This run uses the IHP SG13G2 PDK with a modified .lib file. The gates' delay, capacitance and power values were changed, so the results differ from those of the original IHP SG13G2. The other PDK files (.lef, .gds, wire RC) are unchanged.

`src/rtl/io_interval_timer.sv`:
```
// io_interval_timer: memory-mapped down-counting interval timer with prescaler.
//
// Register window (offset from BASE_ADDRESS, word aligned):
//   0x00 CONTROL  [0] ENABLE  [1] AUTO_RELOAD  [2] IRQ_EN
//   0x04 COUNT    32-bit down counter
//   0x08 RELOAD   32-bit reload value for auto-reload mode
//   0x0C STATUS   [0] EXPIRED (sticky, write 1 to clear)
//   0x10 PRESCALE [15:0] tick divider, a tick every PRESCALE+1 cycles
//
// Ports:
//   clk           - clock, rising edge
//   reset         - asynchronous active-low reset
//   io_write_en   - single-cycle store strobe
//   io_read_en    - single-cycle load strobe
//   io_address    - byte address of the access
//   io_write_data - store data
//   io_read_data  - registered load data, valid the cycle after io_read_en
//   interrupt_req - level interrupt, EXPIRED & IRQ_EN
module io_interval_timer #(
  parameter logic [31:0] BASE_ADDRESS = 32'hffff0100
) (
  input  logic        clk,
  input  logic        reset,
  input  logic        io_write_en,
  input  logic        io_read_en,
  input  logic [31:0] io_address,
  input  logic [31:0] io_write_data,
  output logic [31:0] io_read_data,
  output logic        interrupt_req
);

  localparam logic [2:0] OFF_CONTROL  = 3'd0;
  localparam logic [2:0] OFF_COUNT    = 3'd1;
  localparam logic [2:0] OFF_RELOAD   = 3'd2;
  localparam logic [2:0] OFF_STATUS   = 3'd3;
  localparam logic [2:0] OFF_PRESCALE = 3'd4;

  // The run state is the CONTROL.ENABLE bit itself.
  typedef enum logic {IDLE = 1'b0, RUNNING = 1'b1} state_t;

  state_t      state, state_next;
  logic        auto_reload;
  logic        irq_en;
  logic [31:0] count;
  logic [31:0] reload;
  logic [15:0] prescale;
  logic [15:0] pcnt;
  logic        expired;

  // Address decode: upper bits must match the window, word aligned only.
  logic       hit;
  logic [2:0] offset;
  assign hit    = (io_address[31:5] == BASE_ADDRESS[31:5]) && (io_address[1:0] == 2'b00);
  assign offset = io_address[4:2];

  logic wr_control, wr_count, wr_reload, wr_status, wr_prescale;
  assign wr_control  = io_write_en && hit && (offset == OFF_CONTROL);
  assign wr_count    = io_write_en && hit && (offset == OFF_COUNT);
  assign wr_reload   = io_write_en && hit && (offset == OFF_RELOAD);
  assign wr_status   = io_write_en && hit && (offset == OFF_STATUS);
  assign wr_prescale = io_write_en && hit && (offset == OFF_PRESCALE);

  logic tick, expiry;
  assign tick   = (state == RUNNING) && (pcnt == prescale);
  assign expiry = tick && (count == 32'd0);

  // Next run state: a CONTROL write beats the hardware one-shot disable.
  always_comb begin
    state_next = state;
    if (wr_control)
      state_next = state_t'(io_write_data[0]);
    else if (expiry && !auto_reload)
      state_next = IDLE;
  end

  always_ff @(posedge clk or negedge reset) begin
    if (!reset) state <= IDLE;
    else        state <= state_next;
  end

  always_ff @(posedge clk or negedge reset) begin
    if (!reset) begin
      auto_reload <= 1'b0;
      irq_en      <= 1'b0;
      reload      <= '0;
      prescale    <= '0;
    end else begin
      if (wr_control) begin
        auto_reload <= io_write_data[1];
        irq_en      <= io_write_data[2];
      end
      if (wr_reload)   reload   <= io_write_data;
      if (wr_prescale) prescale <= io_write_data[15:0];
    end
  end

  // Prescaler: held at 0 while idle, restarted by any PRESCALE write.
  always_ff @(posedge clk or negedge reset) begin
    if (!reset)                              pcnt <= '0;
    else if (wr_prescale || state == IDLE || tick) pcnt <= '0;
    else                                     pcnt <= pcnt + 16'd1;
  end

  // COUNT: software write overrides any same-cycle decrement or reload.
  always_ff @(posedge clk or negedge reset) begin
    if (!reset)                 count <= '0;
    else if (wr_count)          count <= io_write_data;
    else if (tick) begin
      if (count != 32'd0)       count <= count - 32'd1;
      else if (auto_reload)     count <= reload;
    end
  end

  // EXPIRED: set wins over a same-cycle clear.
  always_ff @(posedge clk or negedge reset) begin
    if (!reset)                           expired <= 1'b0;
    else if (expiry)                      expired <= 1'b1;
    else if (wr_status && io_write_data[0]) expired <= 1'b0;
  end

  // Read mux sees pre-write register values, so read+write returns old data.
  logic [31:0] rd_mux;
  always_comb begin
    rd_mux = '0;
    if (hit) begin
      case (offset)
        OFF_CONTROL:  rd_mux = {29'd0, irq_en, auto_reload, state == RUNNING};
        OFF_COUNT:    rd_mux = count;
        OFF_RELOAD:   rd_mux = reload;
        OFF_STATUS:   rd_mux = {31'd0, expired};
        OFF_PRESCALE: rd_mux = {16'd0, prescale};
        default:      rd_mux = '0;
      endcase
    end
  end

  always_ff @(posedge clk or negedge reset) begin
    if (!reset)          io_read_data <= '0;
    else if (io_read_en) io_read_data <= rd_mux;
  end

  assign interrupt_req = expired & irq_en;

endmodule

```
`config.mk`:
```
export PLATFORM = ihp-sg13g2
export DESIGN_NAME = io_interval_timer
export DESIGN_NICKNAME = d
export VERILOG_FILES = /design/src/rtl/io_interval_timer.sv
export SDC_FILE = /design/constraint.sdc
export NUM_CORES = 1
export LEC_CHECK = 0
export ABC_AREA = 0
export BUFFER_PORTS_ARGS = -buffer_cell sg13g2_buf_2
export CORE_MARGIN = 22
export CORE_UTILIZATION = 45
export CTS_CLUSTER_DIAMETER = 50
export CTS_CLUSTER_SIZE = 5
export DETAILED_ROUTE_END_ITERATION = 6
export LIB_FILES = /design/modified/sg13g2_stdcell_typ_1p20V_25C.lib
export PLACE_DENSITY = 0.66
export SYNTH_ARGS = -nofsm -noshare
export SYNTH_HDL_FRONTEND = slang
export SYNTH_SLANG_ARGS = --single-unit
export TNS_END_PERCENT = 10
```
`constraint.sdc`:
```
create_clock -name clk -period 3.05 [get_ports clk]
set_input_delay 0.61 -clock clk [delete_from_list [all_inputs] [get_ports clk]]
set_output_delay 0.61 -clock clk [all_outputs]
set_load 0.005 [all_outputs]
```
`ihp-sg13g2_excerpts/config.mk`:
```
# Excerpt of ihp-sg13g2/config.mk
# A value set with ?= is a default, which the design's own settings replace.
export DONT_USE_CELLS += \
sg13g2_lgcp_1 \
sg13g2_sighold \
sg13g2_slgcp_1 \
sg13g2_dfrbp_2
export IO_PLACER_V ?= Metal2
export IO_PLACER_H ?= Metal3
export CORE_MARGIN ?= 17.5
export PLACE_DENSITY ?= 0.65
export MIN_ROUTING_LAYER    ?= Metal2
export MAX_ROUTING_LAYER    ?= Metal5
```
`ihp-sg13g2_excerpts/tech.lef`:
```
# Excerpt of ihp-sg13g2/lef/sg13g2_tech.lef
LAYER Metal1
  TYPE ROUTING ;
  DIRECTION HORIZONTAL ;
  PITCH 0.42 ;
  WIDTH 0.16 ;
END Metal1
LAYER Metal2
  TYPE ROUTING ;
  DIRECTION VERTICAL ;
  PITCH 0.48 ;
  WIDTH 0.20 ;
END Metal2
LAYER Metal3
  TYPE ROUTING ;
  DIRECTION HORIZONTAL ;
  PITCH 0.42 ;
  WIDTH 0.20 ;
END Metal3
LAYER Metal4
  TYPE ROUTING ;
  DIRECTION VERTICAL ;
  PITCH 0.48 ;
  WIDTH 0.20 ;
END Metal4
LAYER Metal5
  TYPE ROUTING ;
  DIRECTION HORIZONTAL ;
  PITCH 0.42 ;
  WIDTH 0.20 ;
END Metal5
# Excerpt of ihp-sg13g2/lef/sg13g2_stdcell.lef
SITE CoreSite
  CLASS CORE ;
  SIZE 0.48 BY 3.78 ;
END CoreSite
```
`ihp-sg13g2_excerpts/setRC.tcl`:
```
# Excerpt of ihp-sg13g2/setRC.tcl
# Resistance in kohm and capacitance in pF, per um of wire. Final timing uses extracted values instead.
set_layer_rc -layer Metal2 -resistance 2.53519E-03 -capacitance 1.69121E-04
set_layer_rc -layer Metal3 -resistance 1.54329E-03 -capacitance 1.82832E-04
set_layer_rc -layer Metal4 -resistance 6.31424E-04 -capacitance 1.66454E-04
set_layer_rc -layer Metal5 -resistance 6.84051E-04 -capacitance 8.57431E-05
set_wire_rc -signal -resistance 2.07259E-03 -capacitance 1.73072E-04
set_wire_rc -clock -resistance 2.48603E-03 -capacitance 1.44812E-04
```
`ihp-sg13g2_excerpts/modified/cells.lib`:
```
/* modified .lib (not the original values) */
/* Excerpt of the modified library that the flow read. It holds, for a selection of cell families,
   the type with the most total area after synthesis (run 1). Some cells of the worst setup path
   after layout (run 1) are included. Some of that path's arcs have their delay table, with only the
   index points near the path's slews and loads. Of an arc's conditions, only those that set its
   delay on the path are kept. Further tables are examples, with their first few index points only.
   Everything else is left out. */
/* /design/modified/sg13g2_stdcell_typ_1p20V_25C.lib (modified) */
library (sg13g2_stdcell_typ_1p20V_25C) {
  delay_model : table_lookup;
  capacitive_load_unit (1,pf);
  leakage_power_unit : "1pW";
  time_unit : "1ns";
  voltage_unit : "1V";
  nom_voltage : 1.2;
  power_lut_template (POWER_7x7ds1) {
    variable_1 : input_transition_time;
    variable_2 : total_output_net_capacitance;
  }
  lu_table_template (TIMING_DELAY_7x7ds1) {
    variable_1 : input_net_transition;
    variable_2 : total_output_net_capacitance;
  }
  power_lut_template (passive_POWER_7x1ds1) {
    variable_1 : input_transition_time;
  }
  cell (sg13g2_a22oi_1) {
    area : 10.8486;
    cell_leakage_power : 49.9914;
    pin (Y) {
      direction : "output";
      function : "!((A1*A2)+(B1*B2))";
      timing () {
        related_pin : "A1";
        timing_sense : negative_unate;
        timing_type : combinational;
        cell_rise (TIMING_DELAY_7x7ds1) {
          index_1 ("0.0186, 0.0966, 0.174");
          index_2 ("0.001, 0.0234, 0.039");
          values ( \
            "0.0675941, 0.231937, 0.344676", \
            "0.102535, 0.27357, 0.386775", \
            "0.123313, 0.308224, 0.422441" \
          );
        }
      }
    }
    pin (A1) {
      direction : "input";
      capacitance : 0.00285532;
      rise_capacitance : 0.00283412;
      fall_capacitance : 0.00287652;
    }
    pin (A2) {
      direction : "input";
      capacitance : 0.00284803;
      rise_capacitance : 0.0028953;
      fall_capacitance : 0.00280078;
    }
    pin (B1) {
      direction : "input";
      capacitance : 0.00279484;
      rise_capacitance : 0.00292105;
      fall_capacitance : 0.00266864;
    }
    pin (B2) {
      direction : "input";
      capacitance : 0.00277416;
      rise_capacitance : 0.00283249;
      fall_capacitance : 0.00271584;
    }
  }
  cell (sg13g2_and4_1) {
    area : 14.5152;
    cell_leakage_power : 107.855;
    pin (X) {
      direction : "output";
      function : "(A*B*C*D)";
      timing () {
        related_pin : "A";
        timing_sense : positive_unate;
        timing_type : combinational;
        cell_rise (TIMING_DELAY_7x7ds1) {
          index_1 ("0.0186, 0.0966");
          index_2 ("0.001, 0.0234");
          values ( \
            "0.112645, 0.194683", \
            "0.142421, 0.225139" \
          );
        }
      }
    }
    pin (A) {
      direction : "input";
      capacitance : 0.00194321;
      rise_capacitance : 0.00193225;
      fall_capacitance : 0.00195417;
    }
    pin (B) {
      direction : "input";
      capacitance : 0.00204655;
      rise_capacitance : 0.00207481;
      fall_capacitance : 0.00201827;
    }
    pin (C) {
      direction : "input";
      capacitance : 0.00204278;
      rise_capacitance : 0.00207868;
      fall_capacitance : 0.00200688;
    }
    pin (D) {
      direction : "input";
      capacitance : 0.0020493;
      rise_capacitance : 0.00209294;
      fall_capacitance : 0.00200565;
    }
  }
  cell (sg13g2_buf_1) {
    area : 7.2576;
    cell_leakage_power : 46.3331;
    pin (X) {
      direction : "output";
      function : "A";
      timing () {
        related_pin : "A";
        timing_sense : positive_unate;
        timing_type : combinational;
        cell_fall (TIMING_DELAY_7x7ds1) {
          index_1 ("0.174, 0.3294");
          index_2 ("0.001, 0.0234");
          values ( \
            "0.197137, 0.305678", \
            "0.248196, 0.363881" \
          );
        }
      }
    }
    pin (A) {
      direction : "input";
      capacitance : 0.00178808;
      rise_capacitance : 0.00181126;
      fall_capacitance : 0.0017649;
    }
  }
  cell (sg13g2_dfrbpq_1) {
    area : 48.9888;
    cell_leakage_power : 296.099;
    pin (Q) {
      direction : "output";
      function : "IQ";
      timing () {
        related_pin : "CLK";
        timing_sense : non_unate;
        timing_type : rising_edge;
        cell_fall (TIMING_DELAY_7x7ds1) {
          index_1 ("0.0186, 0.0966");
          index_2 ("0.001, 0.0234");
          values ( \
            "0.172799, 0.234212", \
            "0.214921, 0.276475" \
          );
        }
      }
    }
    pin (CLK) {
      direction : "input";
      capacitance : 0.00329592;
      rise_capacitance : 0.00353353;
      fall_capacitance : 0.00301871;
      internal_power () {
        rise_power (passive_POWER_7x1ds1) {
          index_1 ("0.0186, 0.0966");
          values ( \
            "0.00905838, 0.00874161" \
          );
        }
      }
    }
    pin (D) {
      direction : "input";
      capacitance : 0.00168935;
      rise_capacitance : 0.00167734;
      fall_capacitance : 0.00170137;
    }
    pin (RESET_B) {
      direction : "input";
      capacitance : 0.00605313;
      rise_capacitance : 0.00606494;
      fall_capacitance : 0.00604327;
    }
    ff (IQ,IQN) {
      clear : "RESET_B'";
      clocked_on : "CLK";
      next_state : "D";
    }
  }
  cell (sg13g2_inv_1) {
    area : 5.4432;
    cell_leakage_power : 34.6518;
    pin (Y) {
      direction : "output";
      function : "!(A)";
      timing () {
        related_pin : "A";
        timing_sense : negative_unate;
        timing_type : combinational;
        cell_rise (TIMING_DELAY_7x7ds1) {
          index_1 ("0.0186, 0.0966");
          index_2 ("0.001, 0.0234");
          values ( \
            "0.0366052, 0.151116", \
            "0.0709035, 0.226735" \
          );
        }
      }
    }
    pin (A) {
      direction : "input";
      capacitance : 0.00266673;
      rise_capacitance : 0.00271486;
      fall_capacitance : 0.00261861;
    }
  }
  cell (sg13g2_mux2_1) {
    area : 18.144;
    cell_leakage_power : 115.779;
    pin (X) {
      direction : "output";
      function : "(!S*A0)+(S*A1)";
      timing () {
        related_pin : "A0";
        timing_sense : positive_unate;
        timing_type : combinational;
        cell_rise (TIMING_DELAY_7x7ds1) {
          index_1 ("0.0186, 0.0966");
          index_2 ("0.001, 0.0234, 0.039");
          values ( \
            "0.080873, 0.153164, 0.198604", \
            "0.117227, 0.189858, 0.235397" \
          );
        }
      }
      internal_power () {
        related_pin : "S";
        rise_power (POWER_7x7ds1) {
          index_1 ("0.0186, 0.0966");
          index_2 ("0.001, 0.0234");
          values ( \
            "0.0084414, 0.00879535", \
            "0.00835645, 0.00869246" \
          );
        }
      }
    }
    pin (A0) {
      direction : "input";
      capacitance : 0.00236347;
      rise_capacitance : 0.00239956;
      fall_capacitance : 0.00232737;
    }
    pin (A1) {
      direction : "input";
      capacitance : 0.00245192;
      rise_capacitance : 0.00248787;
      fall_capacitance : 0.00241597;
    }
    pin (S) {
      direction : "input";
      capacitance : 0.00429276;
      rise_capacitance : 0.0043321;
      fall_capacitance : 0.00425343;
    }
  }
  cell (sg13g2_nand2_1) {
    area : 7.2576;
    cell_leakage_power : 30.0609;
    pin (Y) {
      direction : "output";
      function : "!(A*B)";
      internal_power () {
        related_pin : "B";
        rise_power (POWER_7x7ds1) {
          index_1 ("0.0186, 0.0966, 0.174");
          index_2 ("0.001, 0.0234");
          values ( \
            "0.0028005, 0.00301232", \
            "0.00258148, 0.00281688", \
            "0.00274851, 0.00272835" \
          );
        }
      }
    }
    pin (A) {
      direction : "input";
      capacitance : 0.00314566;
      rise_capacitance : 0.00319113;
      fall_capacitance : 0.0031002;
    }
    pin (B) {
      direction : "input";
      capacitance : 0.00324615;
      rise_capacitance : 0.00337467;
      fall_capacitance : 0.00311762;
    }
  }
  cell (sg13g2_nand3_1) {
    area : 9.072;
    pin (Y) {
      direction : "output";
      function : "!(A*B*C)";
      timing () {
        related_pin : "B";
        timing_sense : negative_unate;
        timing_type : combinational;
        cell_rise (TIMING_DELAY_7x7ds1) {
          index_1 ("0.174, 0.3294, 0.6408");
          index_2 ("0.001, 0.0234");
          values ( \
            "0.117572, 0.27939", \
            "0.149803, 0.368911", \
            "0.189528, 0.499258" \
          );
        }
      }
    }
    pin (A) {
      direction : "input";
      capacitance : 0.00313895;
      rise_capacitance : 0.00317816;
      fall_capacitance : 0.00309974;
    }
    pin (B) {
      direction : "input";
      capacitance : 0.00328034;
      rise_capacitance : 0.00339525;
      fall_capacitance : 0.00316544;
    }
    pin (C) {
      direction : "input";
      capacitance : 0.0032473;
      rise_capacitance : 0.00337927;
      fall_capacitance : 0.00311532;
    }
  }
  cell (sg13g2_nand4_1) {
    area : 10.8864;
    pin (Y) {
      direction : "output";
      function : "!(A*B*C*D)";
      timing () {
        related_pin : "C";
        timing_sense : negative_unate;
        timing_type : combinational;
        cell_fall (TIMING_DELAY_7x7ds1) {
          index_1 ("0.3294, 0.6408");
          index_2 ("0.001, 0.0234, 0.039");
          values ( \
            "0.243256, 0.586785, 0.794716", \
            "0.301296, 0.71689, 0.943134" \
          );
        }
      }
    }
    pin (A) {
      direction : "input";
      capacitance : 0.00312942;
      rise_capacitance : 0.00316369;
      fall_capacitance : 0.00309514;
    }
    pin (B) {
      direction : "input";
      capacitance : 0.00328127;
      rise_capacitance : 0.00338661;
      fall_capacitance : 0.00317592;
    }
    pin (C) {
      direction : "input";
      capacitance : 0.00330169;
      rise_capacitance : 0.00342088;
      fall_capacitance : 0.00318249;
    }
    pin (D) {
      direction : "input";
      capacitance : 0.00326928;
      rise_capacitance : 0.00340218;
      fall_capacitance : 0.00313639;
    }
  }
  cell (sg13g2_nor2_1) {
    area : 7.2576;
    cell_leakage_power : 61.3634;
    pin (Y) {
      direction : "output";
      function : "!(A+B)";
    }
    pin (A) {
      direction : "input";
      capacitance : 0.00276702;
      rise_capacitance : 0.00274108;
      fall_capacitance : 0.00279295;
    }
    pin (B) {
      direction : "input";
      capacitance : 0.00265634;
      rise_capacitance : 0.00272342;
      fall_capacitance : 0.00258926;
    }
  }
  cell (sg13g2_nor4_2) {
    area : 21.7728;
    pin (Y) {
      direction : "output";
      function : "!(A+B+C+D)";
      timing () {
        related_pin : "A";
        timing_sense : negative_unate;
        timing_type : combinational;
        cell_rise (TIMING_DELAY_7x7ds1) {
          index_1 ("0.0966, 0.174, 0.3294");
          index_2 ("0.001, 0.0468");
          values ( \
            "0.218656, 0.659392", \
            "0.245302, 0.690646", \
            "0.281499, 0.745558" \
          );
        }
      }
    }
    pin (A) {
      direction : "input";
      capacitance : 0.00524058;
      rise_capacitance : 0.00518004;
      fall_capacitance : 0.00530111;
    }
    pin (B) {
      direction : "input";
      capacitance : 0.00520262;
      rise_capacitance : 0.00518683;
      fall_capacitance : 0.00521839;
    }
    pin (C) {
      direction : "input";
      capacitance : 0.00516157;
      rise_capacitance : 0.00518714;
      fall_capacitance : 0.00513601;
    }
    pin (D) {
      direction : "input";
      capacitance : 0.00503591;
      rise_capacitance : 0.005204;
      fall_capacitance : 0.00486783;
    }
  }
  cell (sg13g2_o21ai_1) {
    area : 9.072;
    cell_leakage_power : 91.1808;
    pin (Y) {
      direction : "output";
      function : "!((A1+A2)*B1)";
      timing () {
        related_pin : "A1";
        timing_sense : negative_unate;
        timing_type : combinational;
        cell_rise (TIMING_DELAY_7x7ds1) {
          index_1 ("0.0186, 0.0966");
          index_2 ("0.001, 0.0234, 0.039");
          values ( \
            "0.0701836, 0.234808, 0.347533", \
            "0.100116, 0.268834, 0.381856" \
          );
        }
      }
    }
    pin (A1) {
      direction : "input";
      capacitance : 0.00401214;
      rise_capacitance : 0.00412237;
      fall_capacitance : 0.00390191;
    }
    pin (A2) {
      direction : "input";
      capacitance : 0.00397531;
      rise_capacitance : 0.00419777;
      fall_capacitance : 0.00375286;
    }
    pin (B1) {
      direction : "input";
      capacitance : 0.00381946;
      rise_capacitance : 0.00392655;
      fall_capacitance : 0.00371237;
    }
  }
  cell (sg13g2_or4_1) {
    area : 14.5152;
    cell_leakage_power : 89.3585;
    pin (X) {
      direction : "output";
      function : "(A+B+C+D)";
      timing () {
        related_pin : "A";
        timing_sense : positive_unate;
        timing_type : combinational;
        cell_rise (TIMING_DELAY_7x7ds1) {
          index_1 ("0.0186, 0.0966");
          index_2 ("0.001, 0.0234");
          values ( \
            "0.083762, 0.170117", \
            "0.137181, 0.223346" \
          );
        }
      }
    }
    pin (A) {
      direction : "input";
      capacitance : 0.00263961;
      rise_capacitance : 0.00265304;
      fall_capacitance : 0.00262617;
    }
    pin (B) {
      direction : "input";
      capacitance : 0.00254709;
      rise_capacitance : 0.0025829;
      fall_capacitance : 0.0025113;
    }
    pin (C) {
      direction : "input";
      capacitance : 0.00251368;
      rise_capacitance : 0.00256568;
      fall_capacitance : 0.00246169;
    }
    pin (D) {
      direction : "input";
      capacitance : 0.00242994;
      rise_capacitance : 0.0025363;
      fall_capacitance : 0.00232357;
    }
  }
  cell (sg13g2_xor2_1) {
    area : 14.5152;
    cell_leakage_power : 140.461;
    pin (X) {
      direction : "output";
      function : "(A^B)";
      timing () {
        related_pin : "A";
        timing_sense : positive_unate;
        timing_type : combinational;
        when : "!B";
        cell_fall (TIMING_DELAY_7x7ds1) {
          index_1 ("0.0186, 0.0966");
          index_2 ("0.001, 0.0234, 0.039");
          values ( \
            "0.123596, 0.210358, 0.260292", \
            "0.164381, 0.252572, 0.302754" \
          );
        }
      }
    }
    pin (A) {
      direction : "input";
      capacitance : 0.00488348;
      rise_capacitance : 0.0049416;
      fall_capacitance : 0.00482535;
    }
    pin (B) {
      direction : "input";
      capacitance : 0.00436527;
      rise_capacitance : 0.00443425;
      fall_capacitance : 0.00429628;
    }
  }
}
```
The following results are with the modified .lib, not the original.
Use of the excerpt's cells after synthesis (run 1) --
Cells by type:
- dfrbpq_1 | count 132, area 6466.5 um2
- mux2_1 | count 45, area 816.5 um2
- nand2_1 | count 84, area 609.6 um2
- o21ai_1 | count 62, area 562.5 um2
- a22oi_1 | count 44, area 477.3 um2
- nor2_1 | count 47, area 341.1 um2
- nand3_1 | count 32, area 290.3 um2
- nand4_1 | count 25, area 272.2 um2
- xor2_1 | count 18, area 261.3 um2
- buf_1 | count 32, area 232.2 um2
- nor4_2 | count 9, area 196.0 um2
- inv_1 | count 24, area 130.6 um2
- and4_1 | count 8, area 116.1 um2
- or4_1 | count 7, area 101.6 um2
- other types (19) | count 200, area 2338.8 um2
- all cells | count 769, area 13212.6 um2

Worst setup path after layout (run 1), arc by arc --
Extracted parasitics: loads include the wires, and delays are computed at the effective capacitance, not at the whole load.
Start of the path: path type register to register, launch clock arrival 0.7260 ns
Arc by arc:
- dfrbpq_1 | arc CLK -> Q, edge in and out rise -> fall, input wire delay 0.0000 ns, input transition 0.0532 ns, fanout 5, load capacitance 0.0231 pF, cell delay 0.2520 ns, output arrival 0.9779 ns
- xor2_1 | arc A -> X, edge in and out fall -> fall, input wire delay 0.0003 ns, input transition 0.0865 ns, fanout 1, load capacitance 0.0121 pF, cell delay 0.2027 ns, output arrival 1.1809 ns
- nor4_1 | arc A -> Y, edge in and out fall -> rise, input wire delay 0.0002 ns, input transition 0.1399 ns, fanout 2, load capacitance 0.0211 pF, cell delay 0.6265 ns, output arrival 1.8077 ns
- nand2_2 | arc B -> Y, edge in and out rise -> fall, input wire delay 0.0006 ns, input transition 0.6346 ns, fanout 5, load capacitance 0.0303 pF, cell delay 0.4106 ns, output arrival 2.2188 ns
- buf_1 | arc A -> X, edge in and out fall -> fall, input wire delay 0.0001 ns, input transition 0.3065 ns, fanout 3, load capacitance 0.0142 pF, cell delay 0.3079 ns, output arrival 2.5268 ns
- nor4_2 | arc A -> Y, edge in and out fall -> rise, input wire delay 0.0001 ns, input transition 0.1100 ns, fanout 4, load capacitance 0.0239 pF, cell delay 0.4439 ns, output arrival 2.9708 ns
- nand4_1 | arc C -> Y, edge in and out rise -> fall, input wire delay 0.0004 ns, input transition 0.4133 ns, fanout 1, load capacitance 0.0038 pF, cell delay 0.3040 ns, output arrival 3.2753 ns
- nand3_1 | arc B -> Y, edge in and out fall -> rise, input wire delay 0.0000 ns, input transition 0.1932 ns, fanout 1, load capacitance 0.0019 pF, cell delay 0.1284 ns, output arrival 3.4037 ns
End of the path: arrival 3.4037 ns, data required time 3.6260 ns, setup slack 0.2223 ns

The following results are with the modified .lib, not the original.
==> metrics.md, run 1 <==
| Metric | Value |
|---|---|
| Mapped Cells | 769 |
| First-pass GRT wire length | 44400 um |
| H-tree depth reported by CTS | 5 |
| Hold WC Path Type | input pin to flop |
| Seq/Total Area, Yosys | 0.489 |
| Antenna fix cells | 0 |
| Final min period | 2.83 ns |
| Power density cells | 254 mW/mm2 |
| Clk_skew | 0.0180 ns |
| Reg2reg path depth | 7 |
| Hold path endpoint | reload[24]$_DFFE_PN0P_ |
| Final setup vio count | 0 |
| Fmax achieved | 0.354 GHz |
| Top FF cell, synth | dfrbpq_1 |
| Core Region | 0.0291 mm2 |
| Total power draw | 4.00 mW |
| Vias per cell | 6.53 |
| CTS tree | done |
| Post-Syn Nets | 837 |
| Num ports | 101 |
| Top cell type's share of synthesized area | 0.489 |
| Max stage delay cell, worst path | nor4_1 |
| CP Class | flop to flop |
| Hold path depth | 2 |
| CP max FO | 5 |
| Post-CTS Setup Inserts | 0 |
| Leakage power | 595 nW |
| Reg2reg start | pcnt[1]$_DFF_PN0_ |
| Max-fanout violation count | 1 |
| Worst-path clk slew | 0.05 ns |
| Die footprint | 0.0464 mm2 |
| Maximum clock path buffer count | 3 |
| Worst hold slack | 0.152 ns |
| PortBufs | 100 |
| Metal4 WL post-DR | 876 um |
| Simple-gate share of the synthesized area | 0.218 |
| Slew HR | 0.747 |
| CP Launch Point | pcnt[1]$_DFF_PN0_ |
| Placed cell area | 0.0142 mm2 |
| WL final | 29400 um |
| Hold path start | io_write_data[24] |
| Synth Warn # | 1 |
| Fin area | 0.0157 mm2 |
| Unrepaired setup endpoints after global routing | false |
| Area grow syn2layout | 19.2% |
| CTS Hold Bufs | 0 |
| Via count | 6319 |
| Mux cell area share after synthesis | 0.0618 |
| Final #Nets | 1034 |
| Pin count of the biggest net entering global routing | 17 |
| WL Metal3 | 13400 um |
| Wire length on Metal2 | 15100 um |
| Peak VDD IR | 9.42 mV |
| Setup TNS | 0 ns |
| Worst setup SP type | flop |
| Reg-to-Reg End | count[4]$_DFFE_PN0P_ |
| Yosys cell types | 33 |
| Outcome | finished, violations left |
| CP arrival | 3.40 ns |
| Crit path buf inv count | 1 |
| Root Driver | buf_8 |
| Failing checks | max-fanout violations |
| R2R Setup Slk | 0.22 ns |
| Num rows | 45 |
| 1st-iter DRT viols | 302 |
| Final Hold Vio Count | 0 |
| Tap cells | 0 |
| Crit-path cells | xor2_1 -> nor4_1 -> nand2_2 -> buf_1 -> nor4_2 -> nand4_1 -> nand3_1 |
| CTS buffer count | 49 |
| Area contributors post-synth | dfrbpq_1 49%, mux2_1 6.2%, nand2_1 4.6% |
| Register area | 0.00647 mm2 |
| Core Util, Final | 0.542 |
| HPWL Detailed | 23100 um |
| Post-Layout Cell Count | 968 |
| WL/cell | 30.4 um |
| Final Worst Setup Slack | 0.222 ns |
| Post-synthesis register bit count | 132 |
| Fin. max-slew vios | 0 |
| Mapped Area | 0.0132 mm2 |
| Main combinational cell family by area after synthesis | simple AND/OR/NAND/NOR gates |
| CP Capture Type | flop |
| CTS-repair resized insts | 0 |
| Most common cell in the netlist | dfrbpq_1 |
| Area leader, netlist | dfrbpq_1 |
| Post-synthesis compound-gate area fraction | 0.119 |
| GR Util All Layers | 0.0856 |
| Remaining antenna violation count after routing | 0 |
| Max incr delay on CP | 0.63 ns |
| Placement Setup Slack | -0.0167 ns |
| Dpl cells | 915 |
| Maxcap violations | 0 |
| Area of the multi-input gates | 0.00578 mm2 |
| Initial antenna violation count | 0 |
| Syn Area/Cell | 17.2 um2 |
| Initial cell density of the core | 0.455 |
| Worst EP required | 3.63 ns |
| GRT Residual Overflow | 0 |
| Delay-heaviest family, CP | simple AND/OR/NAND/NOR gates |
| Part of the cycle the worst path needs | 0.927 |
| Worst-Skew Late Latency | 0.73 ns |
| Clock sink total | 132 |
| Post-synthesis xor/xnor area fraction | 0.0374 |
| Commonest cells in the netlist | 132 x dfrbpq_1, 84 x nand2_1, 62 x o21ai_1 |
| Die Span Y | 215 um |
| # DRC | 0 |
| Drt pass-1 iters | 4 |
| GPL Wtd Cong | 0.502 |
| Filler cells | 1619 |
| Fraction of layout cells with a size suffix above 1 | 0.195 |
| Die width | 215 um |
| Measured slew at the worst slew-check pin | 0.635 ns |
| Vias in the first global route | 6400 |
## placed cells by master (no fill, tap or decap)
cell type,instances
xnor2_1,16
a221oi_1,5
and3_1,5
inv_1,24
mux2_1,45
nor4_1,16
or2_1,4
buf_1,102
or3_1,6
nand2_1,84
buf_4,4
nor3_2,7
nand3_1,32
nand3b_1,8
nand2b_1,10
buf_8,33
buf_16,16
nand2_2,2
and4_1,8
nor2b_1,9
a21o_1,8
nor3_1,10
nand4_1,25
buf_2,118
a22oi_1,44
nor2_1,47
o21ai_1,62
nor4_2,9
and2_1,12
or4_1,7
dfrbpq_1,132
a21oi_1,40
xor2_1,18
## worst register-to-register path, delay by kind of cell (launching register included)
| family | cells | stage delay [ns] |
|---|---|---|
| and+or+nand+nor | 5 | 1.91 |
| buffers and inverters | 1 | 0.31 |
| DFF | 1 | 0.25 |
| xor gates and xnor gates | 1 | 0.20 |
## kinds of logic (layout without fill, tap and decap cells)
kind of cell	after synthesis	after routing
xor gates and xnor gates	34	34
AOI/OAI and AO/OA	159	159
muxes	45	45
DFF	132	132
and+or+nand+nor	301	301
buffers and inverters	98	297
## power by group
part           internal, mW  switching, mW  total, mW
combinational        0.0363         0.0687      0.105
sequential             1.87       0.000567       1.87
clock                  1.40          0.618       2.02
total                  3.31          0.688       4.00
## registers in the layout, indices dropped and copies added, names as in the netlist
| name | cells |
|---|---|
| pcnt | 16 |
| count | 32 |
| prescale | 16 |
| reload | 32 |
| irq_en | 1 |
| auto_reload | 1 |
| state | 1 |
| expired | 1 |
| io_read_data | 32 |
## area by class of cell
cell class                      instances  area share
Inverter                               24     0.00830
Sequential cell                       132       0.411
Clock buffer                           53      0.0992
Multi-Input combinational cell        539       0.367
Timing Repair Buffer                  220       0.115
## how the worst max path moves through the flow
stage,end,slack (ns),depth (start not counted)
2_1_floorplan,pcnt[10]$_DFF_PN0_,0.41,9
3_3_place_gp,count[8]$_DFFE_PN0P_,0.07,10
3_5_place_dp,count[17]$_DFFE_PN0P_,-0.02,10
4_1_cts,count[4]$_DFFE_PN0P_,0.26,7
5_1_grt,count[24]$_DFFE_PN0P_,0.008,8
6_report,count[4]$_DFFE_PN0P_,0.22,7
## per-layer routing
metal / global-route usage / vias to the layer above / part of all wire
Metal2: 0.212 / 2919 / 0.51
Metal1: - / 3236 / -
Metal5: 0 / - / 0
Metal3: 0.139 / 164 / 0.46
Metal4: 0 / 0 / 0.030
Note: power is estimated with default switching activity, not from simulation.
==> run 2: changes to the inputs <==
--- a/config.mk
+++ b/config.mk
@@ -5,15 +5,15 @@
 export SDC_FILE = /design/constraint.sdc
 export NUM_CORES = 1
 export LEC_CHECK = 0
-export ABC_AREA = 0
+export ABC_AREA = 1
 export BUFFER_PORTS_ARGS = -buffer_cell sg13g2_buf_2
 export CORE_MARGIN = 22
-export CORE_UTILIZATION = 45
+export CORE_UTILIZATION = 55
 export CTS_CLUSTER_DIAMETER = 50
 export CTS_CLUSTER_SIZE = 5
 export DETAILED_ROUTE_END_ITERATION = 6
 export LIB_FILES = /design/modified/sg13g2_stdcell_typ_1p20V_25C.lib
-export PLACE_DENSITY = 0.66
+export PLACE_DENSITY = 0.78
 export SYNTH_ARGS = -nofsm -noshare
 export SYNTH_HDL_FRONTEND = slang
 export SYNTH_SLANG_ARGS = --single-unit
The following results are with the modified .lib, not the original.
==> run 2 against run 1 <==
Effect of this change:
- the flow still finishes with violations (max-fanout violations)
- sequential power about the same
- worst setup slack gained 0.096 ns
- synthesized cell count increased by 25%
- critical endpoint is now count[23]$_DFFE_PN0P_
- largest cell class unchanged
- largest power group unchanged
- highest routed layer is now Metal5
==> metrics.md, run 2 <==
| Metric | Value |
|---|---|
| HPWL Detailed | 23200 um |
| Worst setup SP type | flop |
| Die footprint | 0.0409 mm2 |
| CP Capture Type | flop |
| PortBufs | 100 |
| CP max FO | 8 |
| H-tree depth reported by CTS | 5 |
| WL final | 29800 um |
| Clk_skew | 0.0154 ns |
| CTS Hold Bufs | 0 |
| Final min period | 2.73 ns |
| Initial cell density of the core | 0.563 |
| Fin area | 0.0163 mm2 |
| Syn Area/Cell | 14.3 um2 |
| Seq/Total Area, Yosys | 0.470 |
| Yosys cell types | 37 |
| Num rows | 41 |
| Biggest regs | count: 32 flops, io_read_data: 32 flops, reload: 32 flops |
| Clock sink total | 132 |
| GR Util All Layers | 0.0968 |
| Final #Nets | 1228 |
| Top cell type's share of synthesized area | 0.470 |
| Leakage power | 387 nW |
| Top FF cell, synth | dfrbpq_1 |
| Placed cell area | 0.0147 mm2 |
| Most frequent CP cell | and3_2 |
| Reg2reg path depth | 13 |
| Placement Setup Slack | -0.205 ns |
| Max incr delay on CP | 0.32 ns |
| Synth Warn # | 1 |
| Maximum clock path buffer count | 3 |
| Part of the cycle the worst path needs | 0.896 |
| Final setup vio count | 0 |
| Post-Layout Cell Count | 1162 |
| Area of the multi-input gates | 0.00581 mm2 |
| Max-fanout violation count | 1 |
| WL/cell | 25.7 um |
| Vias in the first global route | 7258 |
| Area grow syn2layout | 18.3% |
| Maxcap violations | 0 |
| Commonest cells in the netlist | 162 x o21ai_1, 132 x dfrbpq_1, 125 x inv_1 |
| Root Driver | buf_8 |
| Hold path depth | 3 |
| Fin. max-slew vios | 0 |
| Antenna fix cells | 0 |
| Post-Syn Nets | 1033 |
| Power density cells | 247 mW/mm2 |
| Commonest cells after routing, fill and taps aside | 162 x o21ai_1, 132 x dfrbpq_1, 125 x inv_1, 115 x nand2_1, 115 x buf_2 |
| Fraction of layout cells with a size suffix above 1 | 0.161 |
| First-pass GRT wire length | 46600 um |
| Mapped Cells | 965 |
| Die width | 202 um |
| Metal4 WL post-DR | 1330 um |
| Outcome | finished, violations left |
| Drt pass-1 iters | 5 |
| Register area | 0.00647 mm2 |
| CP Class | flop to flop |
| Fmax achieved | 0.366 GHz |
| Core Region | 0.0245 mm2 |
| Area leader, netlist | dfrbpq_1 |
| Total power draw | 4.03 mW |
| 1st-iter DRT viols | 434 |
| GPL Wtd Cong | 0.595 |
| CP arrival | 3.30 ns |
| Measured slew at the worst slew-check pin | 0.527 ns |
| Via count | 7261 |
| Setup TNS | 0 ns |
| Post-CTS Setup Inserts | 0 |
| Filler cells | 1219 |
| Mapped Area | 0.0138 mm2 |
| Wire length on Metal2 | 14300 um |
| Initial antenna violation count | 0 |
| Crit-path cells | inv_1 -> and4_2 -> and3_2 -> and3_2 -> and3_2 -> and3_1 -> and4_1 -> and2_1 -> buf_1 -> a21oi_1 -> nand2_1 -> nor2_1 -> nor2_1 |
| Slew HR | 0.790 |
| Tap cells | 0 |
| Num ports | 101 |
| Peak VDD IR | 6.81 mV |
| Vias per cell | 6.25 |
| Remaining antenna violation count after routing | 0 |
| Area contributors post-synth | dfrbpq_1 47%, o21ai_1 11%, nand2_1 6.1% |
| Post-synthesis register bit count | 132 |
| Commonest non-fill, non-tap cell in the layout | o21ai_1 |
| WL Metal3 | 14200 um |
| GRT Residual Overflow | 0 |
| Worst-Skew Late Latency | 0.72 ns |
| Final Hold Vio Count | 0 |
| Dpl cells | 1109 |
| Unrepaired setup endpoints after global routing | false |
| Hold WC Path Type | input pin to flop |
| Die Span Y | 202 um |
| CTS-repair resized insts | 0 |
| Worst-path clk slew | 0.05 ns |
| CTS buffer count | 49 |
| Worst EP required | 3.62 ns |
| Failing checks | max-fanout violations |
| Pin count of the biggest net entering global routing | 17 |
| # DRC | 0 |
| CTS tree | done |
| Most common cell in the netlist | o21ai_1 |
| Final Worst Setup Slack | 0.319 ns |
| Max stage delay cell, worst path | buf_1 |
-- run 2: logic make-up (layout without fill, tap and decap cells) --
kind of cell | Yosys count | in the layout | synth area share
and+or+nand+nor | 370 | 370 | 0.231
muxes | 3 | 3 | 0.00395
AOI/OAI and AO/OA | 255 | 255 | 0.178
buffers and inverters | 196 | 393 | 0.109
DFF | 132 | 132 | 0.470
xor gates and xnor gates | 9 | 9 | 0.00949
-- run 2: power breakdown --
part           switching (mW)  total (mW)  internal (mW)
sequential       0.0000000504        1.90           1.90
clock                   0.615        2.02           1.40
combinational          0.0764       0.111         0.0345
total                   0.691        4.03           3.34
-- run 2: path summary, 6_finish.rpt --
kind                                           end              startpoint  slack [ns]
min                        auto_reload$_DFFE_PN0P_        io_write_data[1]        0.17
max reg2reg                  count[23]$_DFFE_PN0P_    count[2]$_DFFE_PN0P_        0.32
min in group asynchronous   reload[28]$_DFFE_PN0P_                   reset        0.65
min reg2reg                 reload[14]$_DFFE_PN0P_  reload[14]$_DFFE_PN0P_        0.36
max in group asynchronous        pcnt[2]$_DFF_PN0_                   reset        1.59
max                          count[23]$_DFFE_PN0P_    count[2]$_DFFE_PN0P_        0.32
-- run 2: routing by layer --
layer	part of all wire	GRT usage	vias up
Metal1	-	-	3734
Metal2	0.48	0.225	3278
Metal3	0.47	0.166	245
Metal4	0.045	0.00204	4
Metal5	0.0020	0	-
-- run 2: stage by stage --
| stage | hold slack [ns] | utilization |
|---|---|---|
| after floorplan | 0.317 | - |
| after global placement | 0.345 | 0.602 |
| after detailed placement | 0.349 | 0.602 |
| after CTS | 0.118 | 0.666 |
| after global routing | 0.108 | 0.666 |
| final | 0.167 | 0.666 |
-- run 2: critical path: cells and delay by family, from the launching register on --
kind / cells / cell delay (ns)
and+or+nand+nor: 10 / 1.69
buffers and inverters: 2 / 0.47
DFF: 1 / 0.21
AOI/OAI and AO/OA: 1 / 0.21
-- run 2: area by class of cell --
cell class / count / area share
multi-input cells: 637 / 0.357
clock buffers: 53 / 0.0959
flip-flops and latches: 132 / 0.397
inverters: 131 / 0.0449
repair buffers: 209 / 0.106
==> run 3: changes to the inputs <==
--- a/config.mk
+++ b/config.mk
@@ -7,13 +7,16 @@
 export LEC_CHECK = 0
 export ABC_AREA = 1
 export BUFFER_PORTS_ARGS = -buffer_cell sg13g2_buf_2
+export CELL_PAD_IN_SITES_DETAIL_PLACEMENT = 1
+export CELL_PAD_IN_SITES_GLOBAL_PLACEMENT = 1
 export CORE_MARGIN = 22
-export CORE_UTILIZATION = 55
+export CORE_UTILIZATION = 46
 export CTS_CLUSTER_DIAMETER = 50
 export CTS_CLUSTER_SIZE = 5
 export DETAILED_ROUTE_END_ITERATION = 6
 export LIB_FILES = /design/modified/sg13g2_stdcell_typ_1p20V_25C.lib
-export PLACE_DENSITY = 0.78
+export PLACE_DENSITY_LB_ADDON = 0.1
+export SKIP_CTS_REPAIR_TIMING = 1
 export SYNTH_ARGS = -nofsm -noshare
 export SYNTH_HDL_FRONTEND = slang
 export SYNTH_SLANG_ARGS = --single-unit
The following results are with the modified .lib, not the original.
==> run 3 against run 2 <==
Effect of this change:
- the flow still finishes with violations (max-fanout violations)
- combinational power rose by 5%
- total power grew 0.61%
- non-clock buffer count increased by 23
- via count up 0.40%
- critical endpoint unchanged
- highest routed layer is now Metal4
==> metrics.md, run 3 (synthesis results as in run 2) <==
| Metric | Value |
|---|---|
| Max incr delay on CP | 0.52 ns |
| Worst setup SP type | flop |
| CTS buffer count | 49 |
| Max-fanout violation count | 1 |
| Wire length on Metal2 | 17400 um |
| Final setup vio count | 0 |
| GR Util All Layers | 0.0966 |
| Vias in the first global route | 7935 |
| Part of the cycle the worst path needs | 0.893 |
| Commonest non-fill, non-tap cell in the layout | o21ai_1 |
| Clock sink total | 132 |
| WL final | 33900 um |
| Outcome | finished, violations left |
| Slew HR | 0.794 |
| Via count | 7290 |
| Root Driver | buf_8 |
| Worst EP required | 3.64 ns |
| PortBufs | 100 |
| Measured slew at the worst slew-check pin | 0.516 ns |
| Delay-heaviest family, CP | simple AND/OR/NAND/NOR gates |
| Initial antenna violation count | 0 |
| Reg2reg start | prescale[2]$_DFFE_PN0P_ |
| Clk_skew | 0.0117 ns |
| Reg2reg path depth | 10 |
| Leakage power | 500 nW |
| Unrepaired setup endpoints after global routing | false |
| Crit path buf inv count | 2 |
| Reg-to-Reg End | count[23]$_DFFE_PN0P_ |
| CP Capture Type | flop |
| Final min period | 2.72 ns |
| 1st-iter DRT viols | 393 |
| CP Class | flop to flop |
| Num ports | 101 |
| Hold path start | io_write_data[22] |
| R2R Setup Slk | 0.33 ns |
| Maxcap violations | 0 |
| HPWL Detailed | 26900 um |
| Peak VDD IR | 5.34 mV |
| Filler cells | 2040 |
| GPL Wtd Cong | 0.539 |
| Die footprint | 0.0471 mm2 |
| Max stage delay cell, worst path | nand4_1 |
| GRT Residual Overflow | 0 |
| Initial cell density of the core | 0.469 |
| Fraction of layout cells with a size suffix above 1 | 0.169 |
| WL/cell | 28.6 um |
| Hold WC Path Type | input pin to flop |
| Crit-path cells | inv_1 -> buf_1 -> a22oi_1 -> nand2_1 -> nor4_1 -> nand4_1 -> a21oi_1 -> nand2_1 -> nor2_1 -> nor2_1 |
| Register area | 0.00647 mm2 |
| Area of the multi-input gates | 0.00581 mm2 |
| Num rows | 45 |
| Remaining antenna violation count after routing | 0 |
| Antenna fix cells | 0 |
| Final Hold Vio Count | 0 |
| # DRC | 0 |
| Pin count of the biggest net entering global routing | 17 |
| CTS tree | done |
| Fmax achieved | 0.367 GHz |
| Worst-Skew Late Latency | 0.72 ns |
| Commonest cells after routing, fill and taps aside | 162 x o21ai_1, 132 x dfrbpq_1, 128 x buf_2, 125 x inv_1, 115 x nand2_1 |
| Hold path endpoint | reload[22]$_DFFE_PN0P_ |
| Final #Nets | 1251 |
| Setup TNS | 0 ns |
| Die width | 217 um |
| Vias per cell | 6.15 |
| First-pass GRT wire length | 53200 um |
| Drt pass-1 iters | 4 |
| CP max FO | 3 |
| Power density cells | 246 mW/mm2 |
| H-tree depth reported by CTS | 5 |
| Tap cells | 0 |
| Worst-path clk slew | 0.05 ns |
| CP arrival | 3.31 ns |
| Failing checks | max-fanout violations |
| Maximum clock path buffer count | 3 |
| WL Metal3 | 15700 um |
| Metal4 WL post-DR | 843 um |
| Area grow syn2layout | 19.7% |
| Core Region | 0.0294 mm2 |
| Biggest regs | count: 32 flops, io_read_data: 32 flops, reload: 32 flops |
| Fin. max-slew vios | 0 |
| Die Span Y | 217 um |
| Total power draw | 4.05 mW |
| Hold path depth | 2 |
==> run 3: changes by cell type in the layout (fill, tap and decap cells not counted) <==
cell and delta:
buf_1 +10, buf_2 +13
==> run 3: how the worst max path moves through the flow <==
stage / start / to / slack [ns] / cells after the start
3_5_place_dp: io_address[26] / reload[11]$_DFFE_PN0P_ / -0.20 / 11
6_report: prescale[2]$_DFFE_PN0P_ / count[23]$_DFFE_PN0P_ / 0.33 / 10
3_3_place_gp: io_address[25] / count[27]$_DFFE_PN0P_ / -0.17 / 12
4_1_cts: prescale[2]$_DFFE_PN0P_ / count[12]$_DFFE_PN0P_ / 0.32 / 9
2_1_floorplan: io_address[29] / count[20]$_DFFE_PN0P_ / 0.56 / 11
5_1_grt: prescale[15]$_DFFE_PN0P_ / count[26]$_DFFE_PN0P_ / 0.03 / 10
==> run 3: cell type report <==
| type | count | area share |
|---|---|---|
| Clock buffer | 53 | 0.0948 |
| Inverter | 131 | 0.0443 |
| Multi-Input combinational cell | 637 | 0.352 |
| Sequential cell | 132 | 0.392 |
| Timing Repair Buffer | 232 | 0.116 |
==> run 3: where the power goes <==
part / internal (mW) / total (mW) / switching [mW]
Clock: 1.40 / 2.04 / 0.633
Combinational: 0.0373 / 0.117 / 0.0800
Sequential: 1.90 / 1.90 / 0.0000000509
==> run 3: metrics by stage <==
stage	hold slack, ns	utilization	worst slack, ns	std cells	instance area, um2
after floorplan	0.317	-	0.564	965	13800
after global placement	0.344	0.508	-0.170	1132	14900
after detailed placement	0.346	0.508	-0.201	1132	14900
after CTS	0.126	0.561	0.324	1185	16500
after global routing	0.106	0.561	0.0311	1185	16500
final	0.165	0.561	0.327	1185	16500
==> run 3: routing by layer <==
| metal | vias to the layer above | track usage | part of all wire |
|---|---|---|---|
| Metal2 | 3389 | 0.233 | 0.51 |
| Metal4 | 0 | 0.000748 | 0.025 |
| Metal3 | 114 | 0.161 | 0.46 |
| Metal1 | 3787 | - | - |
| Metal5 | - | 0 | 0 |
